--- src/rtl/icache_fill_unit.sv ---
// Direct-mapped read-only instruction cache with two-word block fill over the
// controller's iREN/iaddr/iwait handshake, plus hit/miss performance counters.
module icache_fill_unit #(
    parameter int unsigned SETS = 8,
    parameter int unsigned TAGW = 26
) (
    input  logic        CLK,
    input  logic        RST,
    input  logic        imemREN,
    input  logic [31:0] imemaddr,
    output logic        ihit,
    output logic [31:0] imemload,
    input  logic        flush,
    output logic        iREN,
    output logic [31:0] iaddr,
    input  logic        iwait,
    input  logic [31:0] iload,
    output logic [31:0] hit_count,
    output logic [31:0] miss_count
);

    localparam int unsigned IW = $clog2(SETS);

    typedef enum logic [1:0] {
        IDLE,
        FETCH0,
        FETCH1
    } state_t;

    state_t state, next_state, out_state;

    logic [SETS-1:0] valid;
    logic [TAGW-1:0] tags  [SETS];
    logic [31:0]     data0 [SETS];
    logic [31:0]     data1 [SETS];

    logic [31:0] miss_addr;
    logic [31:0] word0;
    logic        flush_pend;

    logic [TAGW-1:0] req_tag;
    logic [IW-1:0]   req_idx;
    logic            req_wsel;
    logic [TAGW-1:0] miss_tag;
    logic [IW-1:0]   miss_idx;
    logic            lookup_hit;

    logic start_miss;
    logic take_word0;
    logic fill_done;

    logic unused_addr_bits;

    assign req_tag  = imemaddr[31 -: TAGW];
    assign req_idx  = imemaddr[3 +: IW];
    assign req_wsel = imemaddr[2];
    assign miss_tag = miss_addr[31 -: TAGW];
    assign miss_idx = miss_addr[3 +: IW];

    assign unused_addr_bits = ^imemaddr[1:0];

    // Outputs obey IDLE rules with every frame invalid while reset is held,
    // even before the registered state and valid bits have been cleared.
    assign out_state  = RST ? IDLE : state;
    assign lookup_hit = !RST && valid[req_idx] && (tags[req_idx] == req_tag);

    always_comb begin
        next_state = state;
        ihit       = 1'b0;
        imemload   = '0;
        iREN       = 1'b0;
        iaddr      = '0;
        start_miss = 1'b0;
        take_word0 = 1'b0;
        fill_done  = 1'b0;
        case (out_state)
            IDLE: begin
                ihit = imemREN && lookup_hit;
                if (ihit) begin
                    imemload = req_wsel ? data1[req_idx] : data0[req_idx];
                end
                if (imemREN && !lookup_hit) begin
                    start_miss = 1'b1;
                    next_state = FETCH0;
                end
            end
            FETCH0: begin
                iREN  = 1'b1;
                iaddr = miss_addr;
                if (!iwait) begin
                    take_word0 = 1'b1;
                    next_state = FETCH1;
                end
            end
            FETCH1: begin
                iREN  = 1'b1;
                iaddr = miss_addr | 32'h4;
                if (!iwait) begin
                    fill_done  = 1'b1;
                    next_state = IDLE;
                end
            end
            default: next_state = IDLE;
        endcase
    end

    always_ff @(posedge CLK) begin
        if (RST) begin
            state      <= IDLE;
            valid      <= '0;
            hit_count  <= '0;
            miss_count <= '0;
            flush_pend <= 1'b0;
        end else begin
            state <= next_state;
            if (ihit) begin
                hit_count <= hit_count + 32'd1;
            end
            if (start_miss) begin
                miss_addr  <= {imemaddr[31:3], 3'b000};
                miss_count <= miss_count + 32'd1;
            end
            if (take_word0) begin
                word0 <= iload;
            end
            // A flush seen anywhere during the fill wipes every frame,
            // including the one being filled, on the completion edge.
            if (fill_done) begin
                flush_pend <= 1'b0;
                if (flush_pend || flush) begin
                    valid <= '0;
                end else begin
                    valid[miss_idx] <= 1'b1;
                end
            end else if (flush) begin
                if (state == IDLE) begin
                    valid <= '0;
                end else begin
                    flush_pend <= 1'b1;
                end
            end
        end
    end

    always_ff @(posedge CLK) begin
        if (fill_done) begin
            tags[miss_idx]  <= miss_tag;
            data0[miss_idx] <= word0;
            data1[miss_idx] <= iload;
        end
    end

endmodule

--- config.mk ---
export PLATFORM = asap7
export DESIGN_NAME = icache_fill_unit
export DESIGN_NICKNAME = d
export VERILOG_FILES = /design/src/rtl/icache_fill_unit.sv
export SDC_FILE = /design/constraint.sdc
export NUM_CORES = 1
export LEC_CHECK = 0
export ABC_CLOCK_PERIOD_IN_PS = 970
export BUFFER_PORTS_ARGS = -buffer_cell BUFx2_ASAP7_75t_R
export CAP_MARGIN = 20
export CORE_MARGIN = 1.5
export CORE_UTILIZATION = 43
export CORNER = BC
export CTS_CLUSTER_SIZE = 30
export DETAILED_ROUTE_END_ITERATION = 7
export HOLD_SLACK_MARGIN = 5.0
export PLACE_DENSITY = 0.72
export SLEW_MARGIN = 20
export SYNTH_ARGS = -nofsm -noshare
export SYNTH_HDL_FRONTEND = slang
export SYNTH_SLANG_ARGS = --single-unit
--- constraint.sdc ---
# times in ps, capacitances in fF
create_clock -name CLK -period 970 [get_ports CLK]
set_input_delay 48.5 -clock CLK [delete_from_list [all_inputs] [get_ports CLK]]
set_output_delay 48.5 -clock CLK [all_outputs]
set_load 1 [all_outputs]
==> out/results.txt, run 1 <==
Tmin final -> 647 ps
GRT Overall Usage -> 9.87%
worst skew pair latency -> 85 ps
register area -> 250 sq um
Synth-to-Final Area Change -> 4.58%
hold path startpoint -> flush
Max Slew Vio Count -> 0
nets -> 4894
Post-Route WL -> 14100 um
VDD IR max -> 3.21 mV
worst hold endpoint -> valid[7]$_SDFFE_PP0P_
IO Pins -> 199
dpl hpwl -> 8160 um
Distinct cells, synth -> 41
period utilisation layout -> 66.7%
worst min path class -> in -> reg
Clock Path Buffers -> 3
Clock Skew -> 13.7 ps
vias in the first global route -> 36800
WP data arrival -> 599 ps
clk slew on worst S/H paths -> 16 ps
Synthesis Warnings -> 1
CTS Root Cell -> BUFx8
Worst Hold Path Cells -> 4
Mean Syn Cell Area -> 0.125 sq um
drt wl/cell -> 2.70 um
Port Buffers -> 194
chip height -> 40.5 um
Critical Path Start Type -> input pin
Core Region -> 1400 sq um
Max Freq -> 1.54 GHz
endpoints failing setup -> 0
post-CTS setup buffers -> 0
Setup CP Type -> in -> out
M4 wire len -> 1480 um
total gr overflow -> 0
vias per cell -> 8.13
CTS buffer count -> 45
max-capacitance violation count -> 0
RSZ-0062 raised after global routing -> false
setup TNS -> 0 ps
first-pass GRT wire length -> 21000 um
Reg-to-Reg Start -> state[1]$_SDFFE_PP0P_
clock sinks -> 856
Worst-Margin Slew -> 314 ps
Via Count -> 42300
Required @ worst endpoint -> 922 ps
R2R Path End -> data0[7][1]$_DFFE_PP_
largest net degree at the start of global routing -> 140
instance count of the mapped netlist -> 4847
ANT cells -> 0
share of layout cells above drive strength 1 -> 32.9%
R2R depth -> 8
Synth Cell Area -> 606 sq um
gpl congestion -> 0.569
DP Area -> 603 sq um
Leak -> 412 nW
Slew HR -> 1.84%
DRT iter0 DRCs -> 1172
CTS tree -> done
r2r setup slk -> 514 ps
Total Power -> 0.00342 W
critical path peak fanout -> 64
Synth Register Bits -> 856
area taken by multi-input logic gates -> 304 sq um
Crit. End Element -> primary output
Fill cells -> 6601
final hold violation count -> 0
die extent in x -> 40.5 um
# rows -> 138
status -> finished, final reports clean
M3 wire length -> 6890 um
Pwr Density -> 5400 nW/um^2
Starting Density -> 43.3%
Antenna Nets Post-Route -> 0
drt pass-1 iters -> 4
register area share after synthesis -> 41.2%
htree depth -> 2
final core utilization -> 45.3%
die area -> 1640 sq um
design area -> 634 sq um
M2 wire length -> 5450 um
residual DRC count -> 0
-- registers in the layout, summed over array words and instances, names as in the netlist --
signal      cells
data1         256
word0          32
miss_addr      29
tags          208
hit_count      32
data0         256
miss_count     32
valid           8
flush_pend      1
state           2
-- worst max-delay path: stages --
cell	delay (ps)
BUFx6f	17
INVx2	106
OA211x2	71
AOI211x1	28
NOR3x1	21
OR4x1	29
OR5x1	39
OR5x1	61
INVx4	52
OA21x2	31
BUFx2	17
-- cell type report --
type	instances	share of cell area [%]
Multi-Input combinational cell	3074	48.0
Sequential cell	856	39.4
Inverter	485	3.36
Tie cell	2	0.0138
Timing Repair Buffer	361	4.55
Tap cell	346	1.59
Clock inverter	12	0.308
Clock buffer	72	2.84
-- through the flow --
stage / instances / setup WS [ps] / hold slack [ps]
5_1_grt: 5208 / 331 / 7.62
3_3_place_gp: 4992 / 367 / 35.5
6_report: 5208 / 323 / 11.7
2_1_floorplan: 4848 / 581 / 34.6
4_1_cts: 5202 / 366 / 5.07
3_5_place_dp: 4992 / 365 / 35.8
-- kinds of logic after synthesis --
family	Yosys count	share of synthesized area [%]
other	1	0.00722
AO/OA/AOI/OAI	1451	25.9
AND/OR/NAND/NOR	1613	23.9
XOR/XNOR	10	0.265
flip-flops	856	41.2
buffers and inverters	916	8.75
-- cell usage in the layout (no fill, tap or decap), types with 20 or more instances in the layout --
cell	instances
AND2x2	308
OR3x1	245
BUFx2	325
OA211x2	321
AOI211x1	27
OR2x2	32
OA31x2	22
BUFx3	25
OA21x2	429
AOI21x1	177
AO21x1	419
AND5x1	26
BUFx16f	45
NOR2x1	262
AND3x1	69
AND4x1	20
DFFHQNx1	856
OAI21x1	23
INVx1	482
NAND2x1	539
OR4x1	66
-- per-layer routing --
layer	part of all wire [%]	up-vias	global-route usage (%)
M7	0	-	0
M6	0	0	0
M5	1.9	2	1.39
M4	10	252	1.91
M3	49	2600	20.6
M2	39	23400	23.9
M1	-	16100	-
-- power breakdown --
| part | total (W) | leakage, nW | internal (W) | switching, W |
|---|---|---|---|---|
| logic | 0.000619 | 266 | 0.000333 | 0.000286 |
| registers | 0.00178 | 127 | 0.00163 | 0.000154 |
| clock network | 0.00102 | 18.8 | 0.000528 | 0.000496 |
| total | 0.00342 | 412 | 0.00249 | 0.000936 |
-- synth_stat cells (all sizes together) --
cell | count | area share [%]
INV | 485 | 3.5
OA21 | 429 | 7.2
DFFHQN | 856 | 41
XNOR2 | 6 | 0.16
NOR2 | 271 | 3.9
AOI22 | 4 | 0.096
OR4 | 68 | 1.1
AO211 | 4 | 0.15
OAI21 | 23 | 0.44
OA31 | 22 | 0.79
AOI21 | 177 | 3.4
BUF | 431 | 5.2
AND3 | 69 | 1.0
AND4 | 21 | 0.35
NOR3 | 14 | 0.37
AND5 | 26 | 0.50
AOI221 | 3 | 0.10
AO221 | 4 | 0.096
XOR2 | 4 | 0.11
TIELO | 1 | 0.0072
OR2 | 34 | 0.51
OR5 | 16 | 0.31
OAI22 | 7 | 0.17
NAND2 | 539 | 7.8
NAND3 | 2 | 0.053
AO33 | 1 | 0.024
AO31 | 9 | 0.35
AOI211 | 27 | 0.78
AO32 | 1 | 0.019
OA211 | 321 | 6.2
AND2 | 308 | 4.4
OR3 | 245 | 3.5
AO21 | 419 | 6.0
-- worst max path at each step --
stage	from	end	slack [ps]	cells after the start
after global placement	imemaddr[4]	imemload[19]	367	11
final	imemaddr[4]	imemload[18]	323	11
after CTS	imemaddr[4]	imemload[19]	366	11
after detailed placement	imemaddr[4]	imemload[19]	365	11
after global routing	imemaddr[4]	imemload[18]	331	11
after floorplan	imemaddr[4]	imemload[10]	581	13
-- timing repair --
action                                  in CTS  in global routing
endpoints found under the hold margin      319                  0
gates resized for setup                      0                  0
hold buffers                               126                  0
endpoints found under the setup margin       0                  0
No activity file was read; power rests on OpenSTA's default activity.
==> run 2: changes to the inputs <==
--- a/config.mk
+++ b/config.mk
@@ -5,7 +5,8 @@
 export SDC_FILE = /design/constraint.sdc
 export NUM_CORES = 1
 export LEC_CHECK = 0
-export ABC_CLOCK_PERIOD_IN_PS = 970
+export ABC_AREA = 1
+export ABC_CLOCK_PERIOD_IN_PS = 640
 export BUFFER_PORTS_ARGS = -buffer_cell BUFx2_ASAP7_75t_R
 export CAP_MARGIN = 20
 export CORE_MARGIN = 1.5
==> constraint.sdc (replaced) <==
# times in ps, capacitances in fF
create_clock -name CLK -period 640 [get_ports CLK]
set_input_delay 32 -clock CLK [delete_from_list [all_inputs] [get_ports CLK]]
set_output_delay 32 -clock CLK [all_outputs]
set_load 1 [all_outputs]
==> out/results.txt, run 2 <==
Setup CP Type -> in -> out
htree depth -> 2 (unchanged)
Slew HR -> 12.3% (+10 points)
# rows -> 140 (+1.4%)
critical path peak fanout -> 120 (+88%)
VDD IR max -> 3.65 mV (+14%)
Clock Path Buffers -> 3 (unchanged)
setup TNS -> 0 ps (unchanged)
endpoints failing setup -> 0 (unchanged)
ranking of synthesized cells by area -> DFFHQNx1 40%, NAND2x1 12%, OA21x2 11%
DRT iter0 DRCs -> 821 (-30%)
M2 wire length -> 5640 um (+3.4%)
Clock Skew -> 16.4 ps (+2.72 ps)
commonest non-fill, non-tap cell in the layout -> NAND2x1
Port Buffers -> 194 (unchanged)
Synth Register Bits -> 856 (unchanged)
Leak -> 437 nW (+6.0%)
Critical Path Start Type -> input pin
nets -> 5251 (+7.3%)
residual DRC count -> 0 (unchanged)
ANT cells -> 0 (unchanged)
drt wl/cell -> 2.48 um (-8.2%)
CTS tree -> done
dpl hpwl -> 8330 um (+2.1%)
register area share after synthesis -> 39.9% (-1.2 points)
CTS buffer count -> 46 (+2.2%)
post-synth top area share -> 39.9% (-1.2 points)
first-pass GRT wire length -> 21100 um (+0.78%)
final hold violation count -> 0 (unchanged)
most frequent cells after synthesis -> 888 x NAND2x1, 856 x DFFHQNx1, 731 x AO21x1
die extent in x -> 41.1 um (+1.4%)
vias per cell -> 7.78 (-4.3%)
GRT Overall Usage -> 9.50% (-0.37 points)
instance count of the mapped netlist -> 4986 (+2.9%)
largest registers -> data0 x256, data1 x256, tags x208
IO Pins -> 199 (unchanged)
Max Slew Vio Count -> 0 (unchanged)
max-capacitance violation count -> 0 (unchanged)
clock sinks -> 856 (unchanged)
Starting Density -> 43.4% (+0.093 points)
chip height -> 41.1 um (+1.4%)
M3 wire length -> 6690 um (-2.8%)
Max Freq -> 1.94 GHz
Post-Place Setup Slack -> 102 ps (-263 ps)
status -> finished, final reports clean
Crit. End Element -> primary output
M4 wire len -> 1290 um (-13%)
worst min path class -> in -> reg
Antenna Nets Post-Route -> 0 (unchanged)
Via Count -> 43300 (+2.3%)
Main synth FF type -> DFFHQNx1
count leader, synth -> NAND2x1
Synthesis Warnings -> 1 (unchanged)
RSZ-0062 raised after global routing -> false
WP data arrival -> 483 ps (-116 ps)
Mean Syn Cell Area -> 0.125 sq um (+0.25%)
Distinct cells, synth -> 35 (-15%)
Post-synth ARST share -> 0% (unchanged)
CTS Root Cell -> BUFx8
Core Region -> 1440 sq um (+2.9%)
final critical-path setup slack -> 125 ps (-197 ps)
die area -> 1690 sq um (+2.9%)
largest net degree at the start of global routing -> 138 (-1.4%)
worst skew pair latency -> 86 ps (about the same)
Pwr Density -> 6930 nW/um^2 (+28%)
WHS -> 14.0 ps (+2.32 ps)
total gr overflow -> 0 (unchanged)
Synth Cell Area -> 625 sq um (+3.1%)
Synth-to-Final Area Change -> 6.98%
period utilisation layout -> 80.4%
gpl congestion -> 0.567 (-0.40%)
post-CTS setup buffers -> 0 (unchanged)
vias in the first global route -> 38300 (+4.1%)
drt pass-1 iters -> 4 (unchanged)
Worst-Margin Slew -> 281 ps (-33.4 ps)
Fill cells -> 6888 (+4.3%)
Tmin final -> 515 ps
Post-Route WL -> 13800 um (-1.9%)
clk slew on worst S/H paths -> 15 ps (-2 ps)
most frequent cells in the layout -> 880 x NAND2x1, 856 x DFFHQNx1, 731 x AO21x1
Required @ worst endpoint -> 608 ps (-314 ps)
share of layout cells above drive strength 1 -> 28.6% (-4.3 points)
top cell type by total area after synthesis -> DFFHQNx1
-- run 2: changes by cell type after synthesis, moves of 62 or more --
| cell | delta |
|---|---|
| INVx1 | -195 |
| NOR2x1 | +76 |
| OR3x1 | -238 |
| AND2x2 | -227 |
| NAND2x1 | +349 |
| OR4x1 | -62 |
| AO21x1 | +312 |
| OA21x2 | +241 |
| AND3x1 | +70 |
| OAI21x1 | +198 |
| OA211x2 | -314 |
-- run 2: timing repair --
item,4_1_cts,5_1_grt
gates resized for setup,0,0
hold buffers,289,0
endpoints found under the hold margin,347,0
-- run 2: where the power goes --
part / switching, W / internal [W]
Combinational: 0.000378 / 0.000343
Sequential: 0.000104 / 0.00223
Clock: 0.000766 / 0.000815
-- run 2: final timing paths --
kind | cells past startpoint | start | slack (ps) | end
setup / recovery | 11 | imemaddr[3] | 125 | imemload[6]
hold / removal | 5 | iload[30] | 14 | data1[3][30]$_DFFE_PP_
setup reg to reg | 14 | tags[3][23]$_DFFE_PP_ | 238 | miss_count[6]$_SDFFE_PP0P_
hold reg to reg | 2 | data1[0][8]$_DFFE_PP_ | 45 | data1[0][8]$_DFFE_PP_
-- run 2: final cells by class --
type,instances,area [sq um],area share (%)
sequential,856,250,37.3
tap,351,10.2,1.53
multi-input combinational,3422,331,49.5
clock buffer,71,18.1,2.70
tie,2,0.0875,0.0131
inverter,293,13.0,1.94
clock inverter,11,2.55,0.382
timing repair buffer,561,44.4,6.63
-- run 2: through the flow --
stage	std cells	instance area, sq um	utilization (%)	power [W]
floorplan	4987	625	-	0.00300
global placement	5196	627	43.6	0.00307
detailed placement	5196	627	43.6	0.00308
CTS	5567	669	46.5	0.00464
global route	5567	669	46.5	0.00473
finish	5567	669	46.5	0.00464
-- run 2: logic make-up after synthesis --
| family | count (synthesis) | share of synthesized area [%] |
|---|---|---|
| other cells | 1 | 0.00700 |
| xor+xnor | 55 | 1.41 |
| buf+inv | 707 | 7.23 |
| simple gates | 1541 | 22.2 |
| compound gates | 1826 | 29.2 |
| flops | 856 | 39.9 |
-- run 2: per-layer routing --
layer  GRT usage, %  part of all wire, %  vias up
M3             19.5                   48     2213
M7                0                    0        -
M1                -                    -    16800
M4             1.50                  9.3      207
M2             24.0                   41    24100
M6                0                    0        0
M5             1.08                  1.5        0
-- run 2: worst max-delay path, stage by stage --
cell and delay [ps]:
BUFx6f 14, BUFx6f 48, BUFx6f 53, BUFx6f 49, AO21x1 38, AO21x1 16
AO21x1 16, AO21x1 20, OA21x2 18, NOR2x1 8, BUFx2 16
==> run 3: changes to the inputs <==
--- a/config.mk
+++ b/config.mk
@@ -6,7 +6,7 @@
 export NUM_CORES = 1
 export LEC_CHECK = 0
 export ABC_AREA = 1
-export ABC_CLOCK_PERIOD_IN_PS = 640
+export ABC_CLOCK_PERIOD_IN_PS = 510
 export BUFFER_PORTS_ARGS = -buffer_cell BUFx2_ASAP7_75t_R
 export CAP_MARGIN = 20
 export CORE_MARGIN = 1.5
==> constraint.sdc (replaced) <==
# times in ps, capacitances in fF
create_clock -name CLK -period 510 [get_ports CLK]
set_input_delay 25.5 -clock CLK [delete_from_list [all_inputs] [get_ports CLK]]
set_output_delay 25.5 -clock CLK [all_outputs]
set_load 1 [all_outputs]
==> out/results.txt, run 3 (synthesized netlist as in run 2, its figures left out) <==
R2R Path End -> miss_count[16]$_SDFFE_PP0P_
drt pass-1 iters -> 4 (unchanged)
largest net degree at the start of global routing -> 141 (+2.2%)
clock sinks -> 856 (unchanged)
largest registers -> data0 x256, data1 x256, tags x208
IO Pins -> 199 (unchanged)
Reg-to-Reg Start -> tags[2][23]$_DFFE_PP_
residual DRC count -> 0 (unchanged)
Worst Hold Path Cells -> 7 (+2)
final hold violation count -> 0 (unchanged)
max-capacitance violation count -> 0 (unchanged)
CTS buffer count -> 47 (+2.2%)
nets -> 5312 (+1.2%)
M2 wire length -> 5710 um (+1.2%)
WP data arrival -> 428 ps (-54 ps)
vias per cell -> 7.73 (-0.59%)
worst min path class -> in -> reg
Core Region -> 1440 sq um (unchanged)
Flop pwr share -> 50.2% (-0.2 points)
gpl congestion -> 0.564 (-0.55%)
Post-Route WL -> 13900 um (+0.72%)
die extent in x -> 41.1 um (unchanged)
die area -> 1690 sq um (unchanged)
worst hold endpoint -> miss_addr[24]$_DFFE_PP_
period utilisation layout -> 89.0%
Setup CP Type -> in -> out
share of layout cells above drive strength 1 -> 29.5% (+0.88 points)
Switching Share -> 27.4% (+0.53 points)
worst skew pair latency -> 88 ps (+2 ps)
Leak -> 442 nW (+1.2%)
Worst-Margin Slew -> 232 ps (-48.5 ps)
chip height -> 41.1 um (unchanged)
Port Buffers -> 194 (unchanged)
VDD IR max -> 5.83 mV (+60%)
DRT iter0 DRCs -> 760 (-7.4%)
Cells after DPL -> 5219 (+0.44%)
dpl hpwl -> 8540 um (+2.5%)
NetSw -> 0.00160 W (+28%)
Clock Power Share -> 34.2% (about the same)
post-CTS setup buffers -> 0 (unchanged)
endpoints failing setup -> 0 (unchanged)
ANT cells -> 0 (unchanged)
Fill cells -> 6954 (+0.96%)
Slew HR -> 27.5% (+15 points)
# rows -> 140 (unchanged)
total gr overflow -> 0 (unchanged)
critical path peak fanout -> 32 (-73%)
internal power -> 0.00424 W (+25%)
drt wl/cell -> 2.47 um (-0.44%)
post-cts resize count -> 0 (unchanged)
CP max stage delay -> 46 ps (-8 ps)
Critical Path Start Type -> input pin
first-pass GRT wire length -> 21300 um (+0.58%)
R2R depth -> 14 (unchanged)
vias in the first global route -> 38500 (+0.42%)
status -> finished, final reports clean
RSZ-0062 raised after global routing -> false
Post-Layout Cell Count -> 5632 (+1.2%)
Synth-to-Final Area Change -> 7.94%
htree depth -> 2 (unchanged)
Tmin final -> 454 ps
worst path cell trace -> BUFx6f -> INVx3 -> BUFx3 -> NAND2x1 -> NAND2x1 -> INVx1 -> NOR2x1 -> OAI21x1 -> NAND2x1 -> INVx1 -> OR4x1 -> INVx1 -> AND3x1 -> NAND3x2 -> BUFx6f -> NOR2x1 -> BUFx2
GRT Overall Usage -> 9.54% (+0.038 points)
M4 wire len -> 1310 um (+1.9%)
CP max-delay cell -> INVx3
Via Count -> 43600 (+0.57%)
most frequent cells in the layout -> 880 x NAND2x1, 856 x DFFHQNx1, 731 x AO21x1
commonest non-fill, non-tap cell in the layout -> NAND2x1
hold path startpoint -> imemaddr[24]
Antenna Nets Post-Route -> 0 (unchanged)
Starting Density -> 43.4% (unchanged)
CTS tree -> done
setup TNS -> 0 ps (unchanged)
Required @ worst endpoint -> 485 ps (-123 ps)
Crit. End Element -> primary output
CTS Root Cell -> BUFx8
Clock Path Buffers -> 3 (unchanged)
M3 wire length -> 6690 um (about the same)
clk slew on worst S/H paths -> 18 ps (+3 ps)
Max Freq -> 2.20 GHz
Pwr Density -> 8660 nW/um^2 (+25%)
r2r setup slk -> 107 ps (-131 ps)
Clock Skew -> 15.3 ps (-1.14 ps)
logic gate share of total power -> 15.7% (about the same)
Max Slew Vio Count -> 0 (unchanged)
==> run 3: changes by cell type in the layout (fill, tap and decap cells not counted), moves of 2 or more <==
| cell | before | now |
|---|---|---|
| INVx5 | 2 | 5 |
| BUFx16f | 41 | 44 |
| INVx8 | 3 | 1 |
| BUFx3 | 47 | 68 |
| BUFx12 | 9 | 3 |
| BUFx2 | 486 | 519 |
| BUFx6f | 33 | 35 |
| INVx3 | 4 | 12 |
| CKINVDCx20 | 1 | 3 |
==> run 3: worst max path at each step <==
stage | from | end | cells past startpoint
after floorplan | imemaddr[3] | miss_addr[23]$_DFFE_PP_ | 19
after global placement | imemaddr[4] | miss_count[11]$_SDFFE_PP0P_ | 19
after detailed placement | imemaddr[4] | miss_count[11]$_SDFFE_PP0P_ | 19
after CTS | imemaddr[4] | imemload[29] | 17
after global routing | imemaddr[4] | imemload[29] | 17
final | imemaddr[4] | imemload[29] | 17
==> run 3: timing repair <==
action / in CTS / in global routing
hold endpoints to repair: 380 / 0
hold buffers: 324 / 0
endpoints found under the setup margin: 0 / 0
==> run 3: metrics by stage <==
step	hold WS (ps)	power, W	area (sq um)	worst slack [ps]	utilization [%]
4_1_cts	5.38	0.00585	674	90.1	46.8
2_1_floorplan	28.5	0.00377	625	221	-
6_report	11.9	0.00584	675	56.3	46.9
3_3_place_gp	39.0	0.00386	629	18.5	43.7
5_1_grt	8.56	0.00597	675	53.1	46.9
3_5_place_dp	38.7	0.00386	629	18.0	43.7
==> run 3: cell type report <==
type	instances	area, sq um	area share, %
Timing Repair Buffer	621	49.7	7.36
Tie cell	2	0.0875	0.0130
Inverter	293	13.0	1.93
Clock inverter	22	4.04	0.599
Sequential cell	856	250	37.0
Tap cell	351	10.2	1.52
Clock buffer	65	17.3	2.56
Multi-Input combinational cell	3422	331	49.0
==> run 3: worst max-delay path, delay by kind of cell <==
family                 cells  cell delay (ps)
and+or+nand+nor            8              137
AOI/OAI and AO/OA          1               10
buffers and inverters      8              162
==> run 3: layer usage <==
layer / GRT usage [%] / share of wire, % / vias to the layer above
M4: 1.63 / 9.4 / 191
M3: 19.3 / 48 / 2252
M6: 0 / 0 / 0
M2: 24.3 / 41 / 24200
M5: 1.08 / 1.5 / 0
M7: 0 / 0 / -
M1: - / - / 16900
==> run 3: power by group through the flow <==
| stage | Sequential, W | Combinational (W) | Clock (W) |
|---|---|---|---|
| floorplan | 0.00299 | 0.000780 | 0 |
| global placement | 0.00302 | 0.000836 | 0 |
| detailed placement | 0.00302 | 0.000841 | 0 |
| CTS | 0.00293 | 0.000906 | 0.00201 |
| global route | 0.00294 | 0.000955 | 0.00208 |
| finish | 0.00293 | 0.000916 | 0.00200 |
